<file path="src/rtl/dcache_ctrl.sv">
`default_nettype none
// ============================================================================
//  Module      : dcache_ctrl
//  Description : Miss/writeback sequencer for the L1 data-cache SRAM array.
//                Serves hits with no added latency. On a miss it writes back
//                a dirty victim, fetches the block, fills the array, then
//                replays the request. Saturating hit/miss/writeback counters.
//  Revision    : 1.0 - initial release
// ============================================================================
module dcache_ctrl #(
    parameter int BLK_ADDR_W = 26,
    parameter int BLK_BYTES  = 32,
    parameter int BLK_BITS   = 256,
    parameter int CNT_W      = 32
) (
    input  logic                  clk,
    input  logic                  rst,
    // CPU MEM stage
    input  logic                  cpu_ren,
    input  logic                  cpu_wen,
    input  logic [BLK_ADDR_W-1:0] cpu_addr,
    input  logic [BLK_BYTES-1:0]  cpu_bytes,
    input  logic [BLK_BITS-1:0]   cpu_wdata,
    output logic [BLK_BITS-1:0]   cpu_rdata,
    output logic                  cpu_stall,
    // data-cache array
    output logic                  sram_ren,
    output logic                  sram_wen,
    output logic                  sram_memWen,
    output logic [BLK_BYTES-1:0]  sram_bytes,
    output logic [BLK_ADDR_W-1:0] sram_blockAddr,
    output logic [BLK_BITS-1:0]   sram_dataIn,
    input  logic                  sram_hit,
    input  logic                  sram_dirty,
    input  logic [BLK_BITS-1:0]   sram_dataOut,
    input  logic [BLK_ADDR_W-1:0] sram_victimAddr,
    // next-level memory
    output logic                  mem_req,
    output logic                  mem_we,
    output logic [BLK_ADDR_W-1:0] mem_addr,
    output logic [BLK_BITS-1:0]   mem_wdata,
    input  logic                  mem_ack,
    input  logic [BLK_BITS-1:0]   mem_rdata,
    // performance counters
    output logic [CNT_W-1:0]      hit_cnt,
    output logic [CNT_W-1:0]      miss_cnt,
    output logic [CNT_W-1:0]      wb_cnt
);

    typedef enum logic [1:0] {
        S_IDLE    = 2'd0,
        S_WB      = 2'd1,
        S_FILL    = 2'd2,
        S_FILL_WR = 2'd3
    } state_t;

    state_t                  state_q;
    logic                    mem_req_q;
    logic                    mem_we_q;
    logic [BLK_ADDR_W-1:0]   mem_addr_q;
    logic [BLK_BITS-1:0]     mem_wdata_q;   // doubles as the victim data buffer
    logic [BLK_BITS-1:0]     fill_q;
    logic [CNT_W-1:0]        hit_cnt_q;
    logic [CNT_W-1:0]        miss_cnt_q;
    logic [CNT_W-1:0]        wb_cnt_q;

    logic w_idle;
    logic w_req;

    assign w_idle = (state_q == S_IDLE);
    assign w_req  = cpu_ren | cpu_wen;

    // Counters stick at all-ones instead of wrapping.
    function automatic logic [CNT_W-1:0] sat_inc(input logic [CNT_W-1:0] v);
        return (&v) ? v : v + CNT_W'(1);
    endfunction

    // Array strobes are decoded from state; only IDLE passes CPU accesses through.
    assign sram_ren       = w_idle & cpu_ren & ~cpu_wen;
    assign sram_wen       = w_idle & cpu_wen;
    assign sram_memWen    = (state_q == S_FILL_WR);
    assign sram_bytes     = w_idle ? cpu_bytes : '0;
    assign sram_blockAddr = cpu_addr;
    assign sram_dataIn    = (state_q == S_FILL_WR) ? fill_q : cpu_wdata;

    // The CPU proceeds only on an idle cycle that either has no request or hits.
    assign cpu_rdata = sram_dataOut;
    assign cpu_stall = ~(w_idle & (~w_req | sram_hit));

    assign mem_req   = mem_req_q;
    assign mem_we    = mem_we_q;
    assign mem_addr  = mem_addr_q;
    assign mem_wdata = mem_wdata_q;
    assign hit_cnt   = hit_cnt_q;
    assign miss_cnt  = miss_cnt_q;
    assign wb_cnt    = wb_cnt_q;

    // Miss sequencer: registered memory interface, buffers and counters.
    always_ff @(posedge clk) begin
        if (rst) begin
            state_q     <= S_IDLE;
            mem_req_q   <= 1'b0;
            mem_we_q    <= 1'b0;
            mem_addr_q  <= '0;
            mem_wdata_q <= '0;
            fill_q      <= '0;
            hit_cnt_q   <= '0;
            miss_cnt_q  <= '0;
            wb_cnt_q    <= '0;
        end else begin
            case (state_q)
                S_IDLE: begin
                    if (w_req) begin
                        if (sram_hit) begin
                            hit_cnt_q <= sat_inc(hit_cnt_q);
                        end else begin
                            miss_cnt_q <= sat_inc(miss_cnt_q);
                            mem_req_q  <= 1'b1;
                            if (sram_dirty) begin
                                // Victim must reach memory before its slot is refilled.
                                state_q     <= S_WB;
                                mem_we_q    <= 1'b1;
                                mem_addr_q  <= sram_victimAddr;
                                mem_wdata_q <= sram_dataOut;
                            end else begin
                                state_q    <= S_FILL;
                                mem_we_q   <= 1'b0;
                                mem_addr_q <= cpu_addr;
                            end
                        end
                    end
                end
                S_WB: begin
                    // Request stays up and turns straight into the block read.
                    if (mem_ack) begin
                        wb_cnt_q   <= sat_inc(wb_cnt_q);
                        state_q    <= S_FILL;
                        mem_we_q   <= 1'b0;
                        mem_addr_q <= cpu_addr;
                    end
                end
                S_FILL: begin
                    if (mem_ack) begin
                        fill_q    <= mem_rdata;
                        mem_req_q <= 1'b0;
                        state_q   <= S_FILL_WR;
                    end
                end
                S_FILL_WR: begin
                    // Fill written this cycle; the replay in IDLE then hits.
                    state_q <= S_IDLE;
                end
                default: begin
                    state_q <= S_IDLE;
                end
            endcase
        end
    end

endmodule
`default_nettype wire

</file>
<file path="config.mk">
export PLATFORM = ihp-sg13g2
export DESIGN_NAME = dcache_ctrl
export DESIGN_NICKNAME = d
export VERILOG_FILES = /design/src/rtl/dcache_ctrl.sv
export SDC_FILE = /design/constraint.sdc
export NUM_CORES = 2
export LEC_CHECK = 0
export BUFFER_PORTS_ARGS = -buffer_cell sg13g2_buf_2
export CAP_MARGIN = 5
export CORE_AREA = 18 18 600 603
export DETAILED_ROUTE_END_ITERATION = 10
export DIE_AREA = 0 0 618 621
export MAX_ROUTING_LAYER = Metal4
export REMOVE_ABC_BUFFERS = 1
export SYNTH_ARGS = -nofsm -noshare
export SYNTH_HDL_FRONTEND = slang
export SYNTH_SLANG_ARGS = --single-unit
export TNS_END_PERCENT = 50
</file>
<file path="constraint.sdc">
create_clock -name clk -period 4.7 [get_ports clk]
set_clock_uncertainty 0.15 [all_clocks]
set_input_delay 0.235 -clock clk [delete_from_list [all_inputs] [get_ports clk]]
set_output_delay 0.235 -clock clk [all_outputs]
set_load 0.05 [all_outputs]
</file>
Word level (Yosys, flattened, before mapping) --
Index checks and enable logic that the tools add are counted.
Operators by class: bitwise operators 13, reduce and logical (&&, ||, !) cells 14, add/sub/neg operators 3, eq/ne operators 7, multiplexer cells 21
Operators with widths (count):
- $mux W256 | 1
- $mux W26 | 4
- $add A32 B1 Y32 const B | 3
- $reduce_and A32 Y1 | 3
- $pmux W26 S2 | 1
- $mux W32 | 1
- $reduce_and A4 Y1 | 6
- $mux W2 | 5
- $pmux W2 S4 | 1
- $not A1 Y1 | 7
- $mux W1 | 6
- $ne A2 B2 Y1 const B | 3
- $and A1 B1 Y1 | 4
- $eq A2 B2 Y1 const B | 2
- $pmux W1 S2 | 2
- $reduce_bool A2 Y1 | 2
- $reduce_and A3 Y1 | 1
- $eq A2 B1 Y1 const B | 1
- $logic_not A2 Y1 | 1
- $ne A2 B1 Y1 const B | 1
- $or A1 B1 Y1 | 2
- $reduce_and A2 Y1 | 1
Storage, ports and cells: output and inout port bits 954, word-level logic and storage cells 67, register bits 638

Depth between registers and ports, before layout --
depth in word-level cells 5, mapped depth 11, mapped depth without buffers 6

Least setup slack after synthesis --
No wires, ideal clock.
kind reg-to-reg, start point reg wb_cnt_q[19] (netlist: wb_cnt[19]), end point reg wb_cnt_q[30] (netlist: wb_cnt[30]), slack 2.875 ns, arrival time 1.537 ns, cell stages (with the launch flop) 11, required time 4.412 ns, cell sequence dfrbpq_1 -> buf_8 -> and4_1 -> buf_8 -> nand4_1 -> buf_4 -> nor3_2 -> and4_1 -> buf_8 -> nand3_1 -> a221oi_1
On the way: longest elaborated chain between the ends 3, elaborated cells on any way between the ends 4, classes of those cells add/sub: 1; bitwise: 1; reduce/logical: 2
RTL lines:
- start: declaration | line 65 | logic [CNT_W-1:0] wb_cnt_q;
- start signal: assignment | line 136 | wb_cnt_q <= sat_inc(wb_cnt_q);
- branches (longest 3 deep; another with $add A32 B1 Y32)
Several ways; the timed one is not identified. A chain may end at the register's enable or synchronous reset.

Worst setup path in the final report --
start point reg state_q[1], end point out sram_dataIn[61]
On the way: longest elaborated chain between the ends 2
RTL lines:
- start: declaration | line 57 | state_t state_q;
- start signal: assignment | line 101 | state_q <= S_IDLE;
- start signal: assignment | line 121 | state_q <= S_WB;
- start signal: assignment | line 126 | state_q <= S_FILL;
- $eq A2 B2 Y1 | line 84 | assign sram_dataIn = (state_q == S_FILL_WR) ? fill_q : cpu_wdata;
- $mux W256 | line 84
- end: declaration | line 32 | output logic [BLK_BITS-1:0] sram_dataIn,
Every way passes these cells.

==> flow_summary.yaml <==
synthesis:
  synth_top_area_cell: "dfrbpq_1"
  synth-seq-area-share: 0.537
  ys_warn_count: 1
  synth_area_um2: 58300
  synth_seq_cells: 638
  synthTopCellsByArea: "dfrbpq_1 (54%), nand2_1 (13%), mux2_1 (8.8%)"
  synth_ff_type: "dfrbpq_1"
  synth_area_per_cell_um2: 16.2
  syn_inst: 3591
  ys_types: 31
  synth_top_cell_area_share: 0.537
global_routing:
  grt_max_degree: 17
  grt-ovfl-total: 0
  grt_use_total: 0.155
  antenna_found_initial: 57
  first_global_vias: 37600
  grt_pass1_wl_um: 446000
worst_setup_path:
  worstPathRequired_ps: 4320
  crit_chain: "nand2_1 -> buf_4 -> buf_1 -> buf_1 -> buf_1 -> buf_1 -> mux2_1 -> buf_2"
  slowest_delay_ps: 310
  critPathMaxFanout: 8
  crit_type: "reg2out"
  cp.arrival_ps: 2620
  crit_path_end_kind: "primary output"
  ff2ff_path_depth: 9
  cpMaxStageDelayCell: "nand2_1"
  cp_common_cell: "buf_1"
  critPathLaunchType: "flip-flop"
drt:
  drtAntennaViolNets: 0
  viasPerCell: 5.87
  drt_iter0_drc: 3498
  wl_um: 352000
  wl_per_cell_um: 54.0
  drtPass1Iterations: 5
  dr_total_vias: 38300
  drc: 0
cts:
  cts_buffers: 97
  ctsHtreeMaxLevel: 4
  clock_sinks: 638
  clock_latency_ps: 370
  cts_hold_buffers: 567
  root_buffer: "buf_16"
  clk_pin_slew_ps: 30
  cts_tree: "built"
  postCtsSetupBuffers: 0
  cts-resized-gates: 0
  clk_path_buf_depth: 3
floorplanning:
  ios: 1813
  start_util: 0.172
  taps: 0
  core-area_um2: 339000
  rows: 154
  chipHeight_um: 621
  fp.dieW_um: 618
  dieArea_um2: 384000
timing:
  fmax_mhz: 333
  drv_fanout: 1
  drv_slew: 0
  setup_ws_ps: 1700
  setup_viol_count_final: 0
  finalHoldViolations: 0
  rsz0062_at_grt: "no"
  final.setup.tns_ps: 0
  relSlewSlack: 0.624
  period_share: 0.639
  min_period_ps: 3000
  max_slew.worst_pin.slew_ps: 943
placement:
  gp_congestion: 1.08
  dp_hpwl_um: 306000
  dpl_worst_slack_ps: 1950
  io_buffers: 1812
hold_path:
  hold_depth: 2
  hold_class: "reg2reg"
pwr:
  peakVddDrop_mv: 6.84
  power.total_mw: 15.1
  static-leakage-power_nw: 16100
  p_per_area_nw_per_um2: 165
outcome:
  outcome: "complete, but fails checks"
  failed_checks: "fanout limit"
cells_and_area:
  area_delta_synth_final_pct: 56.6
  final_core_util: 0.269
  fin_nets: 7335
  drive_gt1_frac: 0.298
job:
  drv_cap: 0
[metrics by stage]
step	hold WS (ps)	instance area [µm²]	cells
floorplan	121	58400	3650
CTS	26.7	91000	6475
global route	62.4	91200	6511
finish	144	91200	6514
detailed placement	139	77400	5810
global placement	135	77400	5810
[report_power, final]
| group | internal, mW | switching [mW] | total, mW |
|---|---|---|---|
| Clock | 3.00 | 1.76 | 4.78 |
| Combinational | 0.887 | 1.72 | 2.61 |
| Sequential | 7.62 | 0.0861 | 7.71 |
| Total | 11.5 | 3.57 | 15.1 |
[critical path: cells and delay by family, from the launching register on]
family | cells | cell delay (ps)
and+or+nand+nor | 1 | 310
DFF | 1 | 230
muxes | 1 | 310
buffers and inverters | 6 | 1390
[registers in the layout, indices dropped and copies added, names as in the netlist]
signal / count
hit_cnt: 32
state_q: 2
wb_cnt: 32
mem_we: 1
miss_cnt: 32
mem_wdata: 256
mem_addr: 26
mem_req: 1
fill_q: 256
[layer usage]
metal | wire length (µm) | vias up | global-route usage
Metal5 | 0 | - | -
Metal2 | 176000 | 19000 | 0.275
Metal3 | 154000 | 2088 | 0.178
Metal1 | - | 17100 | -
Metal4 | 21700 | 0 | 0.00868
[layout by cell type, fill, tap and decap left out, types with 8 or more instances in the layout]
master | synthesis | final
buf_2 | 60 | 1819
nand2_1 | 1060 | 1060
dfrbpq_1 | 638 | 638
tiehi | 1 | 638
dlygate4sd3_1 | 0 | 567
a21oi_1 | 529 | 529
buf_1 | 498 | 338
mux2_1 | 284 | 284
nor2_1 | 157 | 157
buf_16 | 0 | 97
nor3_1 | 62 | 62
and2_1 | 52 | 52
antennanp | 0 | 39
xnor2_1 | 39 | 39
xor2_1 | 33 | 33
nand3_1 | 32 | 32
nand4_1 | 31 | 31
inv_1 | 28 | 28
and4_1 | 16 | 16
nor4_1 | 12 | 12
o21ai_1 | 8 | 8
[cell type report]
cell class              count  area [µm²]
fillers                 22800      247000
flip-flops and latches    638       31300
repair buffers           2727       28300
multi-input cells        2346       22300
tie cells                 638        4630
clock buffers              97        4400
diodes                     39         212
inverters                  28         152
clock inverters             1        7.26
[cell usage after synthesis, types with 16 or more instances]
cell type / count
a21oi_1: 529
and2_1: 52
and4_1: 16
buf_1: 498
buf_2: 60
dfrbpq_1: 638
inv_1: 28
mux2_1: 284
nand2_1: 1060
nand3_1: 32
nand4_1: 31
nor2_1: 157
nor3_1: 62
xnor2_1: 39
xor2_1: 33
[logic make-up after synthesis]
group                     count (synthesis)  share of synthesized area
buffers and inverters                   606                     0.0802
AOI/OAI and AO/OA                       541                     0.0846
xor gates and xnor gates                 72                     0.0179
DFF                                     638                      0.537
and+or+nand+nor                        1449                      0.192
muxes                                   284                     0.0885
other                                     1                   0.000125
[final timing paths]
path                            start                          to  slack [ps]
min          fill_q[169]$_SDFFE_PP0P_    fill_q[169]$_SDFFE_PP0P_         140
max           state_q[1]$_SDFFE_PP0P_             sram_dataIn[61]        1700
min reg2reg  fill_q[169]$_SDFFE_PP0P_    fill_q[169]$_SDFFE_PP0P_         140
max reg2reg   state_q[1]$_SDFFE_PP0P_  mem_wdata[34]$_SDFFE_PP0P_        2200
Note: power is estimated with default switching activity, not from simulation.
